This run uses the ASAP7 PDK with modified .lib files. The gates' delay, capacitance and power values were changed, so the results differ from those of the original ASAP7. The other PDK files (.lef, .gds, wire RC) are unchanged.

==> src/rtl/adc_spi_cfg_ctrl_if.sv <==
// Host request/response channel of the ADC0 SPI configuration controller.
// The host drives a level-held request and gets a one-cycle ack plus read data.
interface adc_spi_cfg_ctrl_if;
    logic        req;
    logic        we;
    logic [12:0] addr;
    logic [7:0]  wdata;
    logic        ack;
    logic [7:0]  rdata;

    modport master (
        output req, we, addr, wdata,
        input  ack, rdata
    );

    modport slave (
        input  req, we, addr, wdata,
        output ack, rdata
    );
endinterface

==> src/rtl/adc_spi_cfg_ctrl.sv <==
// 3-wire SPI sequencer for ADC0: power-up wait, fixed init table, then host
// register reads/writes. All pin outputs are registered from the next state.
module adc_spi_cfg_ctrl #(
    parameter int unsigned CLK_DIV      = 2,
    parameter int unsigned PWRUP_CYCLES = 1000,
    parameter int unsigned CS_GAP       = 4
) (
    input  logic              clk,
    input  logic              reset,
    adc_spi_cfg_ctrl_if.slave host,
    output logic              busy,
    output logic              init_done,
    output logic              csb,
    output logic              sclk,
    output logic              sdio_out,
    output logic              sdio_oe,
    input  logic              sdio_in
);
    localparam int unsigned MAX_AB  = (CLK_DIV > CS_GAP) ? CLK_DIV : CS_GAP;
    localparam int unsigned CNT_MAX = (MAX_AB > PWRUP_CYCLES) ? MAX_AB : PWRUP_CYCLES;
    localparam int unsigned CNT_W   = $clog2(CNT_MAX + 1);
    typedef logic [CNT_W-1:0] cnt_t;
    localparam cnt_t DIV_LAST = cnt_t'(CLK_DIV - 1);
    localparam cnt_t PWR_LAST = cnt_t'(PWRUP_CYCLES - 1);
    localparam cnt_t GAP_LAST = cnt_t'(CS_GAP - 1);

    typedef enum logic [2:0] {PWRUP, LOAD, SETUP, SHIFT, HOLD, GAP, IDLE} state_t;

    state_t      state_q, state_d;
    cnt_t        cnt_q, cnt_d;
    logic        phase_q, phase_d;      // 0 = sclk high half, 1 = sclk low half
    logic [4:0]  bit_q, bit_d;
    logic [1:0]  idx_q, idx_d;
    logic        host_q, host_d;
    logic        rd_q, rd_d;
    logic [23:0] sr_q, sr_d;
    logic [7:0]  rx_q, rx_d;
    logic        ack_q, ack_d;
    logic [7:0]  rdata_q, rdata_d;
    logic        done_q, done_d;
    logic        csb_q, csb_d, sclk_q, sclk_d, sdo_q, sdo_d, oe_q, oe_d, busy_q, busy_d;
    logic        in_frame;

    function automatic logic [23:0] init_frame(input logic [1:0] i);
        case (i)
            2'd0:    init_frame = {3'b000, 13'h000, 8'h18};
            2'd1:    init_frame = {3'b000, 13'h014, 8'h01};
            2'd2:    init_frame = {3'b000, 13'h016, 8'h00};
            default: init_frame = {3'b000, 13'h0FF, 8'h01};
        endcase
    endfunction

    always_comb begin
        state_d = state_q;
        cnt_d   = cnt_q + cnt_t'(1);
        phase_d = phase_q;
        bit_d   = bit_q;
        idx_d   = idx_q;
        host_d  = host_q;
        rd_d    = rd_q;
        sr_d    = sr_q;
        rx_d    = rx_q;
        ack_d   = 1'b0;
        rdata_d = rdata_q;
        done_d  = done_q;
        case (state_q)
            PWRUP: if (cnt_q == PWR_LAST) begin
                state_d = LOAD;
                cnt_d   = '0;
            end
            LOAD: begin
                cnt_d   = '0;
                phase_d = 1'b0;
                bit_d   = '0;
                if (!done_q) begin
                    sr_d    = init_frame(idx_q);
                    host_d  = 1'b0;
                    rd_d    = 1'b0;
                    state_d = SETUP;
                end else if (host.req) begin
                    sr_d    = {~host.we, 2'b00, host.addr, host.we ? host.wdata : 8'h00};
                    host_d  = 1'b1;
                    rd_d    = ~host.we;
                    state_d = SETUP;
                end else begin
                    state_d = IDLE;
                end
            end
            SETUP: if (cnt_q == DIV_LAST) begin
                state_d = SHIFT;
                cnt_d   = '0;
            end
            SHIFT: if (cnt_q == DIV_LAST) begin
                cnt_d = '0;
                if (!phase_q) begin
                    phase_d = 1'b1;
                    sr_d    = {sr_q[22:0], 1'b0};
                end else if (bit_q == 5'd23) begin
                    state_d = HOLD;
                end else begin
                    phase_d = 1'b0;
                    bit_d   = bit_q + 5'd1;
                    // sample on the rising edges of bits 16..23
                    if (bit_q >= 5'd15) rx_d = {rx_q[6:0], sdio_in};
                end
            end
            HOLD: if (cnt_q == DIV_LAST) begin
                state_d = GAP;
                cnt_d   = '0;
                if (host_q) begin
                    ack_d = 1'b1;
                    if (rd_q) rdata_d = rx_q;
                end else begin
                    idx_d = idx_q + 2'd1;
                    if (idx_q == 2'd3) done_d = 1'b1;
                end
            end
            GAP: if (cnt_q == GAP_LAST) begin
                state_d = LOAD;
                cnt_d   = '0;
            end
            default: begin
                cnt_d = '0;
                if (host.req) state_d = LOAD;
            end
        endcase

        in_frame = (state_d == SETUP) || (state_d == SHIFT) || (state_d == HOLD);
        csb_d    = ~in_frame;
        sclk_d   = (state_d == SHIFT) && !phase_d;
        oe_d     = in_frame && !(rd_d && ((bit_d > 5'd15) || ((bit_d == 5'd15) && phase_d)));
        sdo_d    = oe_d & sr_d[23];
        busy_d   = (state_d != IDLE);
    end

    always_ff @(posedge clk or negedge reset) begin
        if (!reset) begin
            state_q <= PWRUP;
            cnt_q   <= '0;
            phase_q <= 1'b0;
            bit_q   <= '0;
            idx_q   <= '0;
            host_q  <= 1'b0;
            rd_q    <= 1'b0;
            sr_q    <= '0;
            rx_q    <= '0;
            ack_q   <= 1'b0;
            rdata_q <= '0;
            done_q  <= 1'b0;
            csb_q   <= 1'b1;
            sclk_q  <= 1'b0;
            sdo_q   <= 1'b0;
            oe_q    <= 1'b0;
            busy_q  <= 1'b1;
        end else begin
            state_q <= state_d;
            cnt_q   <= cnt_d;
            phase_q <= phase_d;
            bit_q   <= bit_d;
            idx_q   <= idx_d;
            host_q  <= host_d;
            rd_q    <= rd_d;
            sr_q    <= sr_d;
            rx_q    <= rx_d;
            ack_q   <= ack_d;
            rdata_q <= rdata_d;
            done_q  <= done_d;
            csb_q   <= csb_d;
            sclk_q  <= sclk_d;
            sdo_q   <= sdo_d;
            oe_q    <= oe_d;
            busy_q  <= busy_d;
        end
    end

    assign host.ack   = ack_q;
    assign host.rdata = rdata_q;
    assign busy       = busy_q;
    assign init_done  = done_q;
    assign csb        = csb_q;
    assign sclk       = sclk_q;
    assign sdio_out   = sdo_q;
    assign sdio_oe    = oe_q;
endmodule

==> src/flat_wrapper.sv <==
// flat-port wrapper written by rule: the top's interface ports become plain ports
module adc_spi_cfg_ctrl_flat 
#(
    parameter int unsigned CLK_DIV      = 2,
    parameter int unsigned PWRUP_CYCLES = 1000,
    parameter int unsigned CS_GAP       = 4
)
  (clk, reset, busy, init_done, csb, sclk, sdio_out, sdio_oe, sdio_in, host_req, host_we, host_addr, host_wdata, host_ack, host_rdata);
  adc_spi_cfg_ctrl_if host_i ();
  input  logic clk;
  input  logic reset;
  output logic busy;
  output logic init_done;
  output logic csb;
  output logic sclk;
  output logic sdio_out;
  output logic sdio_oe;
  input  logic sdio_in;
  input wire logic [$bits(host_i.req)-1:0] host_req;
  input wire logic [$bits(host_i.we)-1:0] host_we;
  input wire logic [$bits(host_i.addr)-1:0] host_addr;
  input wire logic [$bits(host_i.wdata)-1:0] host_wdata;
  output wire logic [$bits(host_i.ack)-1:0] host_ack;
  output wire logic [$bits(host_i.rdata)-1:0] host_rdata;
  assign host_i.req = host_req;
  assign host_i.we = host_we;
  assign host_i.addr = host_addr;
  assign host_i.wdata = host_wdata;
  assign host_ack = host_i.ack;
  assign host_rdata = host_i.rdata;
  adc_spi_cfg_ctrl #(.CLK_DIV(CLK_DIV), .PWRUP_CYCLES(PWRUP_CYCLES), .CS_GAP(CS_GAP)) u_core (.clk(clk), .reset(reset), .host(host_i), .busy(busy), .init_done(init_done), .csb(csb), .sclk(sclk), .sdio_out(sdio_out), .sdio_oe(sdio_oe), .sdio_in(sdio_in));
endmodule
==> config.mk <==
export PLATFORM = asap7
export DESIGN_NAME = adc_spi_cfg_ctrl_flat
export DESIGN_NICKNAME = d
export VERILOG_FILES = /design/src/rtl/adc_spi_cfg_ctrl_if.sv /design/src/rtl/adc_spi_cfg_ctrl.sv /design/src/flat_wrapper.sv
export SDC_FILE = /design/constraint.sdc
export NUM_CORES = 1
export LEC_CHECK = 0
export ABC_AREA = 1
export ABC_CLOCK_PERIOD_IN_PS = 210
export BC_NLDM_LIB_FILES = /design/modified/asap7sc7p5t_AO_RVT_FF_nldm_211120.lib /design/modified/asap7sc7p5t_INVBUF_RVT_FF_nldm_220122.lib /design/modified/asap7sc7p5t_OA_RVT_FF_nldm_211120.lib /design/modified/asap7sc7p5t_SIMPLE_RVT_FF_nldm_211120.lib /design/modified/asap7sc7p5t_SEQ_RVT_FF_nldm_220123.lib
export BUFFER_PORTS_ARGS = -buffer_cell BUFx2_ASAP7_75t_R
export CAP_MARGIN = 10
export CORE_ASPECT_RATIO = 0.5
export CORE_MARGIN = 1.5
export CORE_UTILIZATION = 45
export CORNER = BC
export CTS_CLUSTER_SIZE = 10
export DETAILED_ROUTE_END_ITERATION = 6
export PLACE_DENSITY = 0.62
export SETUP_SLACK_MARGIN = 15.0
export SYNTH_ARGS = -nofsm -noshare
export SYNTH_HDL_FRONTEND = slang
export SYNTH_SLANG_ARGS = --single-unit
==> constraint.sdc <==
# times in ps, capacitances in fF
create_clock -name clk -period 210 [get_ports clk]
set_input_delay 31.5 -clock clk [delete_from_list [all_inputs] [get_ports clk]]
set_output_delay 31.5 -clock clk [all_outputs]
set_load 1 [all_outputs]
==> asap7_excerpts/config.mk <==
# Some lines of asap7/config.mk
# The design's config.mk overrides what is set with ?=.
export DONT_USE_CELLS          = *x1p*_ASAP7* *xp*_ASAP7*
export DONT_USE_CELLS          += SDF* ICG*
export PLACE_DENSITY ?= 0.60
export MIN_ROUTING_LAYER       ?= M2
export MIN_CLK_ROUTING_LAYER   ?= M4
export MAX_ROUTING_LAYER       ?= M7
==> asap7_excerpts/tech.lef <==
# Some lines of asap7/lef/asap7_tech_1x_201209.lef
LAYER M2
  TYPE ROUTING ;
  DIRECTION HORIZONTAL ;
  WIDTH 0.018 ;
  PITCH 0.045 0.036 ;
END M2
LAYER M3
  TYPE ROUTING ;
  DIRECTION VERTICAL ;
  PITCH 0.036 ;
  WIDTH 0.018 ;
END M3
LAYER M4
  TYPE ROUTING ;
  DIRECTION HORIZONTAL ;
  PITCH 0.048 ;
  WIDTH 0.024 ;
END M4
LAYER M5
  TYPE ROUTING ;
  DIRECTION VERTICAL ;
  PITCH 0.048 ;
  WIDTH 0.024 ;
END M5
LAYER M6
  TYPE ROUTING ;
  DIRECTION HORIZONTAL ;
  PITCH 0.064 ;
  WIDTH 0.032 ;
END M6
LAYER M7
  TYPE ROUTING ;
  DIRECTION VERTICAL ;
  PITCH 0.064 ;
  WIDTH 0.032 ;
  TYPE ROUTING ;
  DIRECTION VERTICAL ;
END M7
# Some lines of asap7/lef/asap7sc7p5t_28_R_1x_220121a.lef
SITE asap7sc7p5t
  CLASS CORE ;
  SIZE 0.054 BY 0.270 ;
END asap7sc7p5t
==> asap7_excerpts/setRC.tcl <==
# Some lines of asap7/setRC.tcl
# Resistance in kohm and capacitance in fF, per um of wire. Final timing uses extracted values instead.
set_layer_rc -layer M2 -resistance 4.62311E-02 -capacitance 1.84542E-01
set_layer_rc -layer M3 -resistance 3.63251E-02 -capacitance 1.53955E-01
set_layer_rc -layer M4 -resistance 2.03083E-02 -capacitance 1.89434E-01
set_layer_rc -layer M5 -resistance 1.93005E-02 -capacitance 1.71593E-01
set_layer_rc -layer M6 -resistance 1.18619E-02 -capacitance 1.76146E-01
set_layer_rc -layer M7 -resistance 1.25311E-02 -capacitance 1.47030E-01
set_wire_rc -signal -resistance 3.23151E-02 -capacitance 1.73323E-01
set_wire_rc -clock -resistance 5.13971E-02 -capacitance 1.44549E-01
==> asap7_excerpts/modified/cells.lib <==
/* modified .lib (not the original values) */
/* Excerpt of the modified library that the flow read. It holds, for a selection of cell families,
   the type with the most instances after synthesis (run 1). Some cells of the worst setup path
   after layout (run 1) are included. Some of that path's arcs have their delay table, with only the
   index points near the path's slews and loads. Of an arc's conditions, only those that set its
   delay on the path are kept. Further tables are examples, with their first few index points only.
   All files have the units and conditions of the first. Everything else is left out. */
/* /design/modified/asap7sc7p5t_AO_RVT_FF_nldm_211120.lib (modified) */
library (asap7sc7p5t_AO_RVT_FF_nldm_211120) {
  delay_model : table_lookup;
  capacitive_load_unit (1,ff);
  leakage_power_unit : "1pW";
  time_unit : "1ps";
  voltage_unit : "1V";
  input_threshold_pct_fall : 50;
  input_threshold_pct_rise : 50;
  nom_voltage : 0.77;
  output_threshold_pct_fall : 50;
  output_threshold_pct_rise : 50;
  slew_lower_threshold_pct_fall : 10;
  slew_lower_threshold_pct_rise : 10;
  slew_upper_threshold_pct_fall : 90;
  slew_upper_threshold_pct_rise : 90;
  lu_table_template (delay_template_7x7_x1) {
    variable_1 : input_net_transition;
    variable_2 : total_output_net_capacitance;
  }
  cell (AO21x1_ASAP7_75t_R) {
    area : 0.08748;
    leakage_power () {
      value : 169.771;
    }
    pin (Y) {
      direction : output;
      function : "(A1 * A2) + (B)";
      max_capacitance : 46.08;
    }
    pin (A1) {
      direction : input;
      capacitance : 0.471206;
      rise_capacitance : 0.471206;
      fall_capacitance : 0.464814;
    }
    pin (A2) {
      direction : input;
      capacitance : 0.481971;
      rise_capacitance : 0.481971;
      fall_capacitance : 0.481841;
    }
    pin (B) {
      direction : input;
      capacitance : 0.482192;
      rise_capacitance : 0.476382;
      fall_capacitance : 0.482192;
    }
  }
  cell (AOI21x1_ASAP7_75t_R) {
    area : 0.11664;
    pin (Y) {
      direction : output;
      function : "(!A1 * !B) + (!A2 * !B)";
      max_capacitance : 23.04;
      timing () {
        related_pin : "B";
        timing_sense : negative_unate;
        timing_type : combinational;
        when : "(A1 * !A2)";
        cell_fall (delay_template_7x7_x1) {
          index_1 ("40, 80");
          index_2 ("2.88, 5.76");
          values ( \
            "14.313, 19.9687", \
            "18.2961, 25.9491" \
          );
        }
      }
    }
    pin (A1) {
      direction : input;
      capacitance : 0.94224;
      rise_capacitance : 0.929693;
      fall_capacitance : 0.94224;
    }
    pin (A2) {
      direction : input;
      capacitance : 0.828225;
      rise_capacitance : 0.827518;
      fall_capacitance : 0.828225;
    }
    pin (B) {
      direction : input;
      capacitance : 0.943631;
      rise_capacitance : 0.943631;
      fall_capacitance : 0.941739;
    }
  }
}
/* /design/modified/asap7sc7p5t_INVBUF_RVT_FF_nldm_220122.lib (modified) */
library (asap7sc7p5t_INVBUF_RVT_FF_nldm_211120) {
  lu_table_template (delay_template_7x7_x1) {
    variable_1 : input_net_transition;
    variable_2 : total_output_net_capacitance;
  }
  power_lut_template (power_template_7x7_x1) {
    variable_1 : input_transition_time;
    variable_2 : total_output_net_capacitance;
  }
  cell (BUFx2_ASAP7_75t_R) {
    area : 0.0729;
    leakage_power () {
      value : 93.9369;
    }
    pin (Y) {
      direction : output;
      function : "A";
      max_capacitance : 92.16;
      timing () {
        related_pin : "A";
        timing_sense : positive_unate;
        timing_type : combinational;
        cell_rise (delay_template_7x7_x1) {
          index_1 ("5, 10, 20");
          index_2 ("1.44, 2.88, 5.76");
          values ( \
            "8.72644, 10.2991, 13.0879", \
            "9.775, 11.3437, 14.1341", \
            "11.6332, 13.1921, 15.9755" \
          );
        }
      }
    }
    pin (A) {
      direction : input;
      capacitance : 0.623205;
      rise_capacitance : 0.623205;
      fall_capacitance : 0.622842;
    }
  }
  cell (INVx1_ASAP7_75t_R) {
    area : 0.04374;
    leakage_power () {
      value : 48.9243;
    }
    pin (Y) {
      direction : output;
      function : "!A";
      max_capacitance : 46.08;
      internal_power () {
        related_pin : "A";
        rise_power (power_template_7x7_x1) {
          index_1 ("5, 10, 20");
          index_2 ("0.72, 1.44");
          values ( \
            "0.124891, 0.128626", \
            "0.120249, 0.122497", \
            "0.12187, 0.122749" \
          );
        }
      }
    }
    pin (A) {
      direction : input;
      capacitance : 0.676879;
      rise_capacitance : 0.676841;
      fall_capacitance : 0.676879;
    }
  }
  cell (INVx2_ASAP7_75t_R) {
    area : 0.05832;
    pin (Y) {
      direction : output;
      function : "!A";
      max_capacitance : 92.16;
      timing () {
        related_pin : "A";
        timing_sense : negative_unate;
        timing_type : combinational;
        cell_rise (delay_template_7x7_x1) {
          index_1 ("20, 40");
          index_2 ("1.44, 2.88");
          values ( \
            "9.49779, 12.9523", \
            "12.6247, 17.1938" \
          );
        }
      }
    }
    pin (A) {
      direction : input;
      capacitance : 1.30725;
      rise_capacitance : 1.3063;
      fall_capacitance : 1.30725;
    }
  }
}
/* /design/modified/asap7sc7p5t_OA_RVT_FF_nldm_211120.lib (modified) */
library (asap7sc7p5t_OA_RVT_FF_nldm_211120) {
  lu_table_template (delay_template_7x7_x1) {
    variable_1 : input_net_transition;
    variable_2 : total_output_net_capacitance;
  }
  cell (OA21x2_ASAP7_75t_R) {
    area : 0.10206;
    leakage_power () {
      value : 142.072;
    }
    pin (Y) {
      direction : output;
      function : "(A1 * B) + (A2 * B)";
      max_capacitance : 92.16;
      timing () {
        related_pin : "A1";
        timing_sense : positive_unate;
        timing_type : combinational;
        cell_rise (delay_template_7x7_x1) {
          index_1 ("5, 10");
          index_2 ("1.44, 2.88");
          values ( \
            "18.4627, 21.45", \
            "20.1879, 23.1758" \
          );
        }
      }
    }
    pin (A1) {
      direction : input;
      capacitance : 0.698743;
      rise_capacitance : 0.689436;
      fall_capacitance : 0.698743;
    }
    pin (A2) {
      direction : input;
      capacitance : 0.732794;
      rise_capacitance : 0.732794;
      fall_capacitance : 0.732716;
    }
    pin (B) {
      direction : input;
      capacitance : 0.719043;
      rise_capacitance : 0.719043;
      fall_capacitance : 0.711055;
    }
  }
}
/* /design/modified/asap7sc7p5t_SIMPLE_RVT_FF_nldm_211120.lib (modified) */
library (asap7sc7p5t_SIMPLE_RVT_FF_nldm_250407) {
  lu_table_template (delay_template_7x7) {
    variable_1 : input_net_transition;
    variable_2 : total_output_net_capacitance;
  }
  power_lut_template (power_template_7x7) {
    variable_1 : input_transition_time;
    variable_2 : total_output_net_capacitance;
  }
  cell (AND2x2_ASAP7_75t_R) {
    area : 0.08748;
    cell_leakage_power : 97.7868;
    leakage_power () {
      value : 97.7868;
    }
    pin (Y) {
      direction : output;
      function : "(A * B)";
      max_capacitance : 92.16;
      internal_power () {
        related_pin : "B";
        rise_power (power_template_7x7) {
          index_1 ("5, 10, 20");
          index_2 ("1.44, 2.88, 5.76");
          values ( \
            "0.508177, 0.525147, 0.541481", \
            "0.500493, 0.515326, 0.533313", \
            "0.490823, 0.499998, 0.519263" \
          );
        }
      }
    }
    pin (A) {
      direction : input;
      capacitance : 0.571182;
      rise_capacitance : 0.571182;
      fall_capacitance : 0.559778;
    }
    pin (B) {
      direction : input;
      capacitance : 0.582781;
      rise_capacitance : 0.5819;
      fall_capacitance : 0.582781;
    }
  }
  cell (AND3x1_ASAP7_75t_R) {
    area : 0.08748;
    pin (Y) {
      direction : output;
      function : "(A * B * C)";
      max_capacitance : 46.08;
      timing () {
        related_pin : "A";
        timing_sense : positive_unate;
        timing_type : combinational;
        cell_rise (delay_template_7x7) {
          index_1 ("5, 10, 20");
          index_2 ("2.88, 5.76, 11.52, 23.04");
          values ( \
            "15.0087, 20.2048, 30.1181, 49.7552", \
            "15.8257, 21.0299, 30.9501, 50.5885", \
            "17.4907, 22.6919, 32.6218, 52.2577" \
          );
        }
      }
    }
    pin (A) {
      direction : input;
      capacitance : 0.659855;
      rise_capacitance : 0.658946;
      fall_capacitance : 0.659855;
    }
    pin (B) {
      direction : input;
      capacitance : 0.618571;
      rise_capacitance : 0.618571;
      fall_capacitance : 0.607289;
    }
    pin (C) {
      direction : input;
      capacitance : 0.651871;
      rise_capacitance : 0.651871;
      fall_capacitance : 0.639813;
    }
  }
  cell (NAND2x1_ASAP7_75t_R) {
    area : 0.08748;
    cell_leakage_power : 151.887;
    leakage_power () {
      value : 151.887;
    }
    pin (Y) {
      direction : output;
      function : "(!A) + (!B)";
      max_capacitance : 46.08;
    }
    pin (A) {
      direction : input;
      capacitance : 1.07898;
      rise_capacitance : 1.07898;
      fall_capacitance : 1.04531;
    }
    pin (B) {
      direction : input;
      capacitance : 1.08055;
      rise_capacitance : 1.07894;
      fall_capacitance : 1.08055;
    }
  }
  cell (NAND2x2_ASAP7_75t_R) {
    area : 0.1458;
    pin (Y) {
      direction : output;
      function : "(!A) + (!B)";
      max_capacitance : 92.16;
      timing () {
        related_pin : "B";
        timing_sense : negative_unate;
        timing_type : combinational;
        cell_fall (delay_template_7x7) {
          index_1 ("10, 20");
          index_2 ("11.52, 23.04");
          values ( \
            "14.374, 24.1997", \
            "16.9498, 26.7992" \
          );
        }
      }
    }
    pin (A) {
      direction : input;
      capacitance : 2.09909;
      rise_capacitance : 2.09909;
      fall_capacitance : 2.03619;
    }
    pin (B) {
      direction : input;
      capacitance : 2.22176;
      rise_capacitance : 2.21795;
      fall_capacitance : 2.22176;
    }
  }
  cell (NOR2x1_ASAP7_75t_R) {
    area : 0.08748;
    cell_leakage_power : 44.038;
    leakage_power () {
      value : 44.038;
    }
    pin (Y) {
      direction : output;
      function : "(!A * !B)";
      max_capacitance : 46.08;
    }
    pin (A) {
      direction : input;
      capacitance : 1.08944;
      rise_capacitance : 1.05275;
      fall_capacitance : 1.08944;
    }
    pin (B) {
      direction : input;
      capacitance : 1.10419;
      rise_capacitance : 1.10419;
      fall_capacitance : 1.10223;
    }
  }
  cell (NOR2x2_ASAP7_75t_R) {
    area : 0.1458;
    pin (Y) {
      direction : output;
      function : "(!A * !B)";
      max_capacitance : 92.16;
      timing () {
        related_pin : "B";
        timing_sense : negative_unate;
        timing_type : combinational;
        cell_rise (delay_template_7x7) {
          index_1 ("10, 20, 40");
          index_2 ("1.44, 2.88");
          values ( \
            "6.4331, 8.23838", \
            "7.96147, 10.3528", \
            "10.0124, 13.1122" \
          );
        }
      }
    }
    pin (A) {
      direction : input;
      capacitance : 2.10831;
      rise_capacitance : 2.03878;
      fall_capacitance : 2.10831;
    }
    pin (B) {
      direction : input;
      capacitance : 2.22658;
      rise_capacitance : 2.22658;
      fall_capacitance : 2.22236;
    }
  }
  cell (OR3x1_ASAP7_75t_R) {
    area : 0.08748;
    cell_leakage_power : 146.341;
    leakage_power () {
      value : 146.341;
    }
    pin (Y) {
      direction : output;
      function : "(A) + (B) + (C)";
      max_capacitance : 46.08;
    }
    pin (A) {
      direction : input;
      capacitance : 0.607936;
      rise_capacitance : 0.607936;
      fall_capacitance : 0.606794;
    }
    pin (B) {
      direction : input;
      capacitance : 0.570264;
      rise_capacitance : 0.559358;
      fall_capacitance : 0.570264;
    }
    pin (C) {
      direction : input;
      capacitance : 0.601029;
      rise_capacitance : 0.588842;
      fall_capacitance : 0.601029;
    }
  }
  cell (OR4x1_ASAP7_75t_R) {
    area : 0.10206;
    pin (Y) {
      direction : output;
      function : "(A) + (B) + (C) + (D)";
      max_capacitance : 46.08;
      timing () {
        related_pin : "A";
        timing_sense : positive_unate;
        timing_type : combinational;
        cell_fall (delay_template_7x7) {
          index_1 ("5, 10");
          index_2 ("0.72, 1.44");
          values ( \
            "24.0868, 27.2779", \
            "25.2515, 28.447" \
          );
        }
      }
    }
    pin (A) {
      direction : input;
      capacitance : 0.610945;
      rise_capacitance : 0.610945;
      fall_capacitance : 0.609503;
    }
    pin (B) {
      direction : input;
      capacitance : 0.57069;
      rise_capacitance : 0.559994;
      fall_capacitance : 0.57069;
    }
    pin (C) {
      direction : input;
      capacitance : 0.569471;
      rise_capacitance : 0.557689;
      fall_capacitance : 0.569471;
    }
    pin (D) {
      direction : input;
      capacitance : 0.586312;
      rise_capacitance : 0.573503;
      fall_capacitance : 0.586312;
    }
  }
  cell (TIEHIx1_ASAP7_75t_R) {
    area : 0.04374;
    cell_leakage_power : 1.29727;
    leakage_power () {
      value : 1.29727;
    }
    pin (H) {
      direction : output;
      function : "1";
    }
  }
  cell (XOR2x2_ASAP7_75t_R) {
    area : 0.16038;
    cell_leakage_power : 168.76;
    leakage_power () {
      value : 168.76;
    }
    pin (Y) {
      direction : output;
      function : "(A * !B) + (!A * B)";
      max_capacitance : 92.16;
      timing () {
        related_pin : "A";
        timing_sense : non_unate;
        timing_type : combinational;
        cell_rise (delay_template_7x7) {
          index_1 ("5, 10, 20");
          index_2 ("1.44, 2.88, 5.76");
          values ( \
            "26.5221, 29.4904, 34.5433", \
            "28.2068, 31.1799, 36.2318", \
            "31.1368, 34.1123, 39.1674" \
          );
        }
      }
    }
    pin (A) {
      direction : input;
      capacitance : 0.965951;
      rise_capacitance : 0.891157;
      fall_capacitance : 0.965951;
    }
    pin (B) {
      direction : input;
      capacitance : 1.04929;
      rise_capacitance : 1.04929;
      fall_capacitance : 1.04294;
    }
  }
}
/* /design/modified/asap7sc7p5t_SEQ_RVT_FF_nldm_220123.lib (modified) */
library (asap7sc7p5t_SEQ_RVT_FF_nldm_220123) {
  lu_table_template (delay_template_7x7) {
    variable_1 : input_net_transition;
    variable_2 : total_output_net_capacitance;
  }
  power_lut_template (passive_power_template_7x1) {
    variable_1 : input_transition_time;
  }
  cell (DFFASRHQNx1_ASAP7_75t_R) {
    area : 0.37908;
    leakage_power () {
      value : 190.671;
    }
    pin (QN) {
      direction : output;
      function : "IQN";
      max_capacitance : 46.08;
      timing () {
        related_pin : "CLK";
        timing_sense : non_unate;
        timing_type : rising_edge;
        cell_fall (delay_template_7x7) {
          index_1 ("10, 20");
          index_2 ("2.88, 5.76");
          values ( \
            "32.3573, 38.8097", \
            "34.2364, 40.6891" \
          );
        }
      }
    }
    pin (CLK) {
      direction : input;
      capacitance : 0.427679;
      rise_capacitance : 0.427679;
      fall_capacitance : 0.427514;
      internal_power () {
        when : "(!D * !RESETN * !SETN * !QN)";
        rise_power (passive_power_template_7x1) {
          index_1 ("5, 10");
          values ( \
            "0.36795, 0.362626" \
          );
        }
      }
    }
    pin (D) {
      direction : input;
      capacitance : 0.529915;
      rise_capacitance : 0.529915;
      fall_capacitance : 0.527434;
    }
    pin (RESETN) {
      direction : input;
      capacitance : 0.682473;
      rise_capacitance : 0.682473;
      fall_capacitance : 0.680258;
    }
    pin (SETN) {
      direction : input;
      capacitance : 0.989791;
      rise_capacitance : 0.987793;
      fall_capacitance : 0.989791;
    }
    ff (IQN,IQNN) {
      clear : "!SETN";
      clocked_on : "CLK";
      next_state : "!D";
      preset : "!RESETN";
    }
  }
}
The following results are with the modified .lib, not the original.
# Yosys cells after proc, flatten, opt, wreduce, memory -nomap -nowiden
# Cells that the tools add are included.
# W data, S select, Z words.
# classes
addsub,3
n_mux,38
n_lt_le_gt_ge,2
n_shift,0
n_eq_ne,21
n_mul,0
div_mod_pow,0
n_reduce_logical,19
bitwise,5
# ops
op,n
$mux W24,4
$pmux W16 S3,1
$pmux W24 S2,1
$mux W10,3
$mux W3,10
$pmux W10 S3,1
$pmux W3 S6,1
$mux W5,3
$eq A3 B2 Y1 const B,4
$reduce_and A4 Y1,3
$mux W1,11
$add A10 B1 Y10 const B,1
$eq A10 B1 Y1 const B,1
$eq A10 B10 Y1 const B,1
$eq A10 B2 Y1 const B,1
$pmux W5 S2,1
$eq A3 B3 Y1 const B,3
$mux W8,1
$ne A3 B3 Y1 const B,2
$add A5 B1 Y5 const B,1
$eq A5 B4 Y1 const B,1
$eq A5 B5 Y1 const B,1
$ge A5 B4 Y1 const B,1
$gt A5 B4 Y1 const B,1
19 further kinds,30
# totals
n_memories,0
latch_bits,0
ramBits,0
inputBits,26
out_inout_bits,15
register_bits,70
rom_bits,0
elab_cells,106

# Logic depth before layout (Yosys ltp)
# Gate-level depths: netlist (run 1).
# logic_depth
depth_word,12
depth_mapped,11
ltp_nobuf,10

# Least setup slack after synthesis (run 1)
# No wires, ideal clock.
# synth_path
path_type,reg2reg
start,reg u_core.cnt_q[4]
end,reg u_core.sr_q[7]
path_stages_with_launch,12
arrival_ps,145.4
setup_time_ps,9.6
synth_period_minus_slack_ps,155.1
path_buffers,3
required_ps,200.4
path_slack_ps,54.9
cell_sequence,DFFASRHQNx1 NAND2x2 NOR2x2 AND3x4 BUFx6f AOI21x1 NOR2x2 NAND2x2 BUFx6f AND2x2 AO221x1 BUFx2
# synth_via
elab_chain_cells,3
# synth_rtl
element,line,rtl
"start, declared",adc_spi_cfg_ctrl.sv:30,"cnt_t cnt_q, cnt_d;"
"start signal, assigned",adc_spi_cfg_ctrl.sv:157,cnt_q <= cnt_d;
$eq A10 B1 Y1,adc_spi_cfg_ctrl.sv:93,SHIFT: if (cnt_q == DIV_LAST) begin
$ne A2 B1 Y1 (no line),n/a,
$reduce_and A4 Y1 (no line),n/a,
"end signal, assigned",adc_spi_cfg_ctrl.sv:163,sr_q <= sr_d;
"end, declared",adc_spi_cfg_ctrl.sv:36,"logic [23:0] sr_q, sr_d;"
# No other way between the ends.
# A chain may end at the register's enable or synchronous reset.

# Worst setup path in the final report (run 1)
# layout_path
start,reg u_core.state_q[0]
end,reg u_core.sr_q[4]
# layout_via
elab_chain_cells,3
word_cells_on_any_way,8
classes_between,5 x eq/ne; 1 x mux; 2 x reduce/logical
# layout_rtl
element,line,rtl
"start, declared",adc_spi_cfg_ctrl.sv:29,"state_t state_q, state_d;"
"start signal, assigned",adc_spi_cfg_ctrl.sv:156,state_q <= state_d;
$eq A3 B1 Y1 or $eq A3 B2 Y1 (tied branches),adc_spi_cfg_ctrl.sv:66,case (state_q)
$ne A3 B3 Y1 (no line) (tied with other cells),n/a,
$reduce_and A4 Y1 (no line),n/a,
# Parallel ways exist; a longest one is shown, timed or not.

# Use of the excerpt's cells after synthesis (run 1)
# synth_cell_usage
lib_cell,n,total_area_um2
INVx1,89,3.893
DFFASRHQNx1,70,26.536
AND2x2,36,3.149
NOR2x1,36,3.149
AND3x1,34,2.974
AO21x1,32,2.799
BUFx2,24,1.750
AOI21x1,17,1.983
NAND2x1,11,0.962
OA21x2,8,0.816
NAND2x2,5,0.729
INVx2,4,0.233
XOR2x2,2,0.321
NOR2x2,2,0.292
OR3x1,2,0.175
OR4x1,1,0.102
TIEHIx1,1,0.044
types not in the excerpt (19),52,7.261
total,426,57.168

# Slew, load and delay along the final worst setup path (run 1)
# With extracted wires. A load is pins plus wire; the timer also models wire resistance, so a delay can differ from the table's value at that load.
# layout_launch
path_type,reg2reg
launch_clk_at_ps,30.7
# layout_arcs
lib_cell,arc,edges,input_wire_delay_ps,input_slew_ps,output_load_fF,cell_delay_ps
DFFASRHQNx1,CLK -> QN,rise -> fall,0.0,10.5,5.40,37.9
INVx2,A -> Y,fall -> rise,0.4,27.2,1.80,11.5
AND3x1,A -> Y,rise -> rise,0.1,13.9,10.57,28.7
AOI21x1,B -> Y,rise -> fall,2.0,46.3,3.66,16.5
NOR2x2,B -> Y,fall -> rise,0.1,21.1,2.27,9.4
NAND2x2,B -> Y,rise -> fall,0.2,12.1,17.14,17.4
AND2x2,A -> Y,fall -> fall,4.1,41.4,0.69,15.7
OR4x1,A -> Y,fall -> fall,0.1,4.3,0.56,23.2
# layout_capture
arrival_ps,198.0
required_ps,237.5
path_slack_ps,39.5

The following results are with the modified .lib, not the original.
==> metrics, run 1 <==
outcome=completed; vias per cell=6.454; leading area contributor after synthesis=DFFASRHQNx1; r2r setup slk=39 ps; Die X=18.94 um; share of the synthesized area in the top cell type=46.42%; Worst Path Max Fanout=24; count of different cell masters after synthesis=36; HP Class=input pin to flop; Synth Flop Type=DFFASRHQNx1; routed wire length per instance=1.764 um; synth top area cells=DFFASRHQNx1, INVx1, AND2x2; CTS max path bufs=2; Core Rows=29; Starting Density=45.99%; CTS buffer count=9; complex-gate fraction of the synthesized area=17.21%; Worst-path clk slew=12 ps; chip height=10.97 um; vias in the first global route=3439; Slew Viols, Final=0; Syn Inst Count=426; Clock Latency Late Sink=32 ps; xor/xnor cell area share of the yosys netlist=0.5611%; routability-driven placement congestion ratio=0.5457; DP Wirelength=764 um; FMAX=5863 MHz; Fin Hold WS=10.49 ps; share of cells above drive strength 1=24.71%; Worst Tran Pin Value=87.47 ps; post-CTS sizing=0; final hold violation count=0; number of port buffers=40; largest family of logic cells by synthesized area=simple AND/OR/NAND/NOR gates; first-pass GRT wire length=1670 um; Clock Root Buffer=BUFx4; Area Overhead vs Synth=12.24%; post-synthesis simple-gate area fraction=24.08%; Peak supply drop=4662 uV; H-Tree Depth=3; required time of the critical path=237 ps; GRT Resource Usage Total=6.209%; Worst setup EP type=flop; fraction of the mapped netlist area in adder cells=0%; min cycle time layout=170.5 ps; detailed-route DRC error count=0; Mapped Area=57.17 um^2; Worst Path Arrival=198 ps; RSZ-0062 raised after global routing=false; final wirelength=1030 um; I/O Pins=41; Setup Viol. Count Final=0; most common library cells after synthesis=INVx1, DFFASRHQNx1, AND2x2, NOR2x1, AND3x1; Nets=547; Synth async-reset ratio=100.0%; Fin Setup TNS=0 ps; CTS sink cnt=70; Final Cycle Share=81.21%; grt ovf=0; Mean Syn Cell Area=0.1342 um^2; Setup CP Type=flop to flop; YS warnings=1; total leakage power=43.26 nW; core area=124.3 um^2; MaxCap Viol Count=0; Worst slew margin=72.67%; clock skew=2.919 ps; TritonCTS clock tree=done; register area share after synthesis=46.42%; Die Footprint=207.8 um^2; most frequent cell after synthesis=INVx1; # diodes=0; hold_buf cts=0; DR iter-0 viols=109; Power Dens Cells=18830 nW/um^2; largest net degree at the start of global routing=36; startpoint types=flop; Fillers=697; Detail Route Antenna Nets=0; drt first pass iters=5; Yosys reg bits=70; Post-CTS Setup Bufs=0; routed vias=3769
==> per-stage QoR <==
step           setup slack (ps)  power, mW  instance area [um^2]  utilization [%]  cells
2_1_floorplan             54.94     0.9174                 60.19                -    495
3_3_place_gp              43.22     0.9581                 62.75            50.48    568
3_5_place_dp              42.66     0.9588                 62.75            50.48    568
4_1_cts                   40.35      1.217                 64.17            51.62    584
5_1_grt                   31.46      1.261                 64.17            51.62    584
6_report                  39.45      1.209                 64.17            51.62    584
==> final timing paths <==
check	from	end	depth (start not counted)
worst max-delay path	u_core.state_q[0]	u_core.sr_q[4]	7
worst min-delay path	host_addr[9]	u_core.sr_q[17]	2
worst max register to register	u_core.state_q[0]	u_core.sr_q[4]	7
min in group asynchronous	reset	u_core.rx_q[3]	1
max in group asynchronous	reset	u_core.state_q[0]	2
worst min register to register	u_core.host_q	u_core.host_q	1
==> metal layers <==
metal,track usage [%],routed length (um),vias to the layer above
M1,-,-,1464
M2,14.72,434,2090
M6,0,0,0
M3,11.52,486,171
M5,2.071,36,0
M4,2.103,73,44
M7,0,0,-
==> state kept, by name, indices dropped and copies added (netlist names) <==
signal             flops
u_core.phase_q         1
u_core.bit_q           5
u_core.rx_q            8
u_core.host.rdata      8
u_core.sdio_oe         1
u_core.csb             1
u_core.rd_q            1
u_core.state_q         3
u_core.sdio_out        1
u_core.cnt_q          10
u_core.sclk            1
u_core.host_q          1
u_core.busy            1
u_core.idx_q           2
u_core.init_done       1
u_core.sr_q           24
u_core.host.ack        1
==> cell usage in the layout, fill, tap and decap left out, drive strengths merged, types with 8 or more instances in the layout <==
| cell type | n |
|---|---|
| AO221 | 18 |
| NAND2 | 16 |
| AND3 | 38 |
| AOI21 | 17 |
| TIEHI | 70 |
| INV | 101 |
| AO21 | 32 |
| OA21 | 8 |
| NOR2 | 38 |
| BUF | 54 |
| AND2 | 40 |
| DFFASRHQN | 70 |
==> worst max-delay path, cell delays in order, from the launching register on <==
cell,delay [ps]
DFFASRHQNx1,38
INVx2,12
AND3x1,29
AOI21x1,16
NOR2x2,9
NAND2x2,17
AND2x2,16
OR4x1,23
==> logic make-up after synthesis <==
| logic type | after synthesis |
|---|---|
| simple gates | 143 |
| buf+inv | 124 |
| compound gates | 86 |
| flops | 70 |
| xor+xnor | 2 |
| other cells | 1 |
==> report_power, final <==
group | leakage (nW) | internal (mW) | switching, mW
clock network | 1.20 | 0.0852 | 0.172
logic | 34.9 | 0.176 | 0.282
registers | 7.14 | 0.442 | 0.0502
==> final cells by class <==
type	instances	area (um^2)	share of cell area (%)
tie	70	3.062	4.772
timing repair buffer	44	3.266	5.090
multi-input combinational	231	23.93	37.29
inverter	95	4.272	6.658
sequential	70	26.54	41.35
clock buffer	10	0.9914	1.545
tap	58	1.691	2.636
clock inverter	6	0.4228	0.6589
No activity file was read; power rests on OpenSTA's default activity.
==> run 2: changes to the inputs <==
- ABC_CLOCK_PERIOD_IN_PS: 210 -> 150
- PLACE_DENSITY: 0.62 -> 0.64
- clock period: 210 -> 150 ps (I/O delays scaled with it)
The following results are with the modified .lib, not the original.
==> metrics, run 2 (same netlist as run 1, synthesis figures left out) <==
min cycle time layout=147.3 ps; HP Class=input pin to flop; total leakage power=52.67 nW; chip height=10.97 um; I/O Pins=41; M2 wire length=445 um; Die Footprint=207.8 um^2; drt first pass iters=4; routed vias=3991; Worst slew margin=79.56%; number of port buffers=40; routed wire length per instance=1.712 um; Worst Tran Pin Value=65.40 ps; routability-driven placement congestion ratio=0.5479; final hold violation count=0; # diodes=0; share of cells above drive strength 1=36.57%; Slew Viols, Final=0; vias in the first global route=3579; Starting Density=45.99%; startpoint types=flop; pre-CTS setup slack=0.7868 ps; Final WS setup=2.718 ps; Setup Viol. Count Final=0; Clock Latency Late Sink=31 ps; Detail Route Antenna Nets=0; H-Tree Depth=3; Worst Path Max Fanout=7; Critical Path Start=u_core.state_q[2]; vias per cell=6.285; worst r2r src=u_core.state_q[2]; CTS buffer count=9; Area Overhead vs Synth=25.10%; Most flops, register=u_core.sr_q; DR WL M3=532 um; Clock Root Buffer=BUFx4; MaxCap Viol Count=0; non-filler cells, final=635; CTS max path bufs=2; Setup CP Type=flop to flop; Hold Startpoint=host_addr[8]; Die X=18.94 um; grt ovf=0; Worst-path clk slew=13 ps; FMAX=6790 MHz; M4 wire length=75 um; final core occ=57.53%; TritonCTS clock tree=done; detailed-route DRC error count=0; most frequent cells in the layout=INVx1, DFFASRHQNx1, TIEHIx1; largest net degree at the start of global routing=32; Nets=598; Worst Path Arrival=169 ps; CTS sink cnt=70; DR iter-0 viols=104; Core Rows=29; Power Dens Cells=28190 nW/um^2; final wirelength=1087 um; first-pass GRT wire length=1749 um; most common cell after layout, fill and taps aside=INVx1; Fillers=685; max reg flops=24; Top Registers=u_core.sr_q (24), u_core.cnt_q (10); Peak supply drop=7053 uV; Final Cycle Share=98.19%; DP Wirelength=802.9 um; Worst setup EP type=flop; # placed instances=597; RSZ-0062 raised after global routing=true; GRT Resource Usage Total=6.430%; core area=124.3 um^2; clock skew=2.121 ps; outcome=completed; required time of the critical path=172 ps
[run 2: cell types whose count changed in the layout (fill, tap and decap cells not counted), sizes merged]
cell / previous run / this run
BUF: 54 / 105
[run 2: area by class of cell]
cell class / count / area (um^2) / share of cell area [%]
flip-flops and latches: 70 / 26.54 / 37.10
multi-input cells: 231 / 25.59 / 35.78
repair buffers: 95 / 8.267 / 11.56
inverters: 95 / 4.505 / 6.300
tie cells: 70 / 3.062 / 4.281
well taps: 58 / 1.691 / 2.365
clock buffers: 10 / 1.356 / 1.896
clock inverters: 6 / 0.5103 / 0.7136
[run 2: power by group]
part | internal [mW] | leakage (nW) | switching, mW
Clock | 0.180 | 1.80 | 0.269
Combinational | 0.394 | 43.7 | 0.502
Sequential | 0.619 | 7.14 | 0.0527
[run 2: through the flow]
step | cell area, um^2 | setup TNS [ps] | hold WS, ps | power, mW
final | 71.51 | 0 | 1.872 | 2.016
after global routing | 71.51 | -3.534 | 0.1199 | 2.094
after CTS | 68.93 | 0 | 0.2629 | 1.954
after detailed placement | 65.76 | 0 | 32.30 | 1.457
after global placement | 65.76 | 0 | 33.48 | 1.453
after floorplan | 60.46 | -39.19 | 5.220 | 1.294
[run 2: worst max-delay path, stage by stage, from the launching register on]
cell	delay [ps]
DFFASRHQNx1	38
OR3x1	28
AOI21x1	10
INVx2	7
OA21x2	15
AND2x4	12
INVx4	8
OA21x2	18
[run 2: metal layers]
metal	track usage, %	up-vias	part of all wire (%)
M1	-	1565	-
M2	15.34	2197	41
M3	12.35	190	49
M4	1.789	39	6.9
M5	1.875	0	3.0
M6	0	0	0
M7	0	-	0
[run 2: path summary, 6_finish.rpt]
| path | end | slack (ps) | cells past startpoint |
|---|---|---|---|
| min in group asynchronous | u_core.rx_q[2] | 2 | 1 |
| min | u_core.sr_q[16] | 2 | 2 |
| max reg2reg | u_core.cnt_q[1] | 3 | 7 |
| max in group asynchronous | u_core.cnt_q[5] | 110 | 2 |
| min reg2reg | u_core.sr_q[21] | 34 | 2 |
| max | u_core.cnt_q[1] | 3 | 7 |
[run 2: what timing repair did]
item	CTS	global route
cloned	0	1
setup endpoints to repair	55	56
endpoints found under the hold margin	0	5
hold buffers	0	5
setup buffers	8	8
pin swaps	11	16
resized for setup	13	27
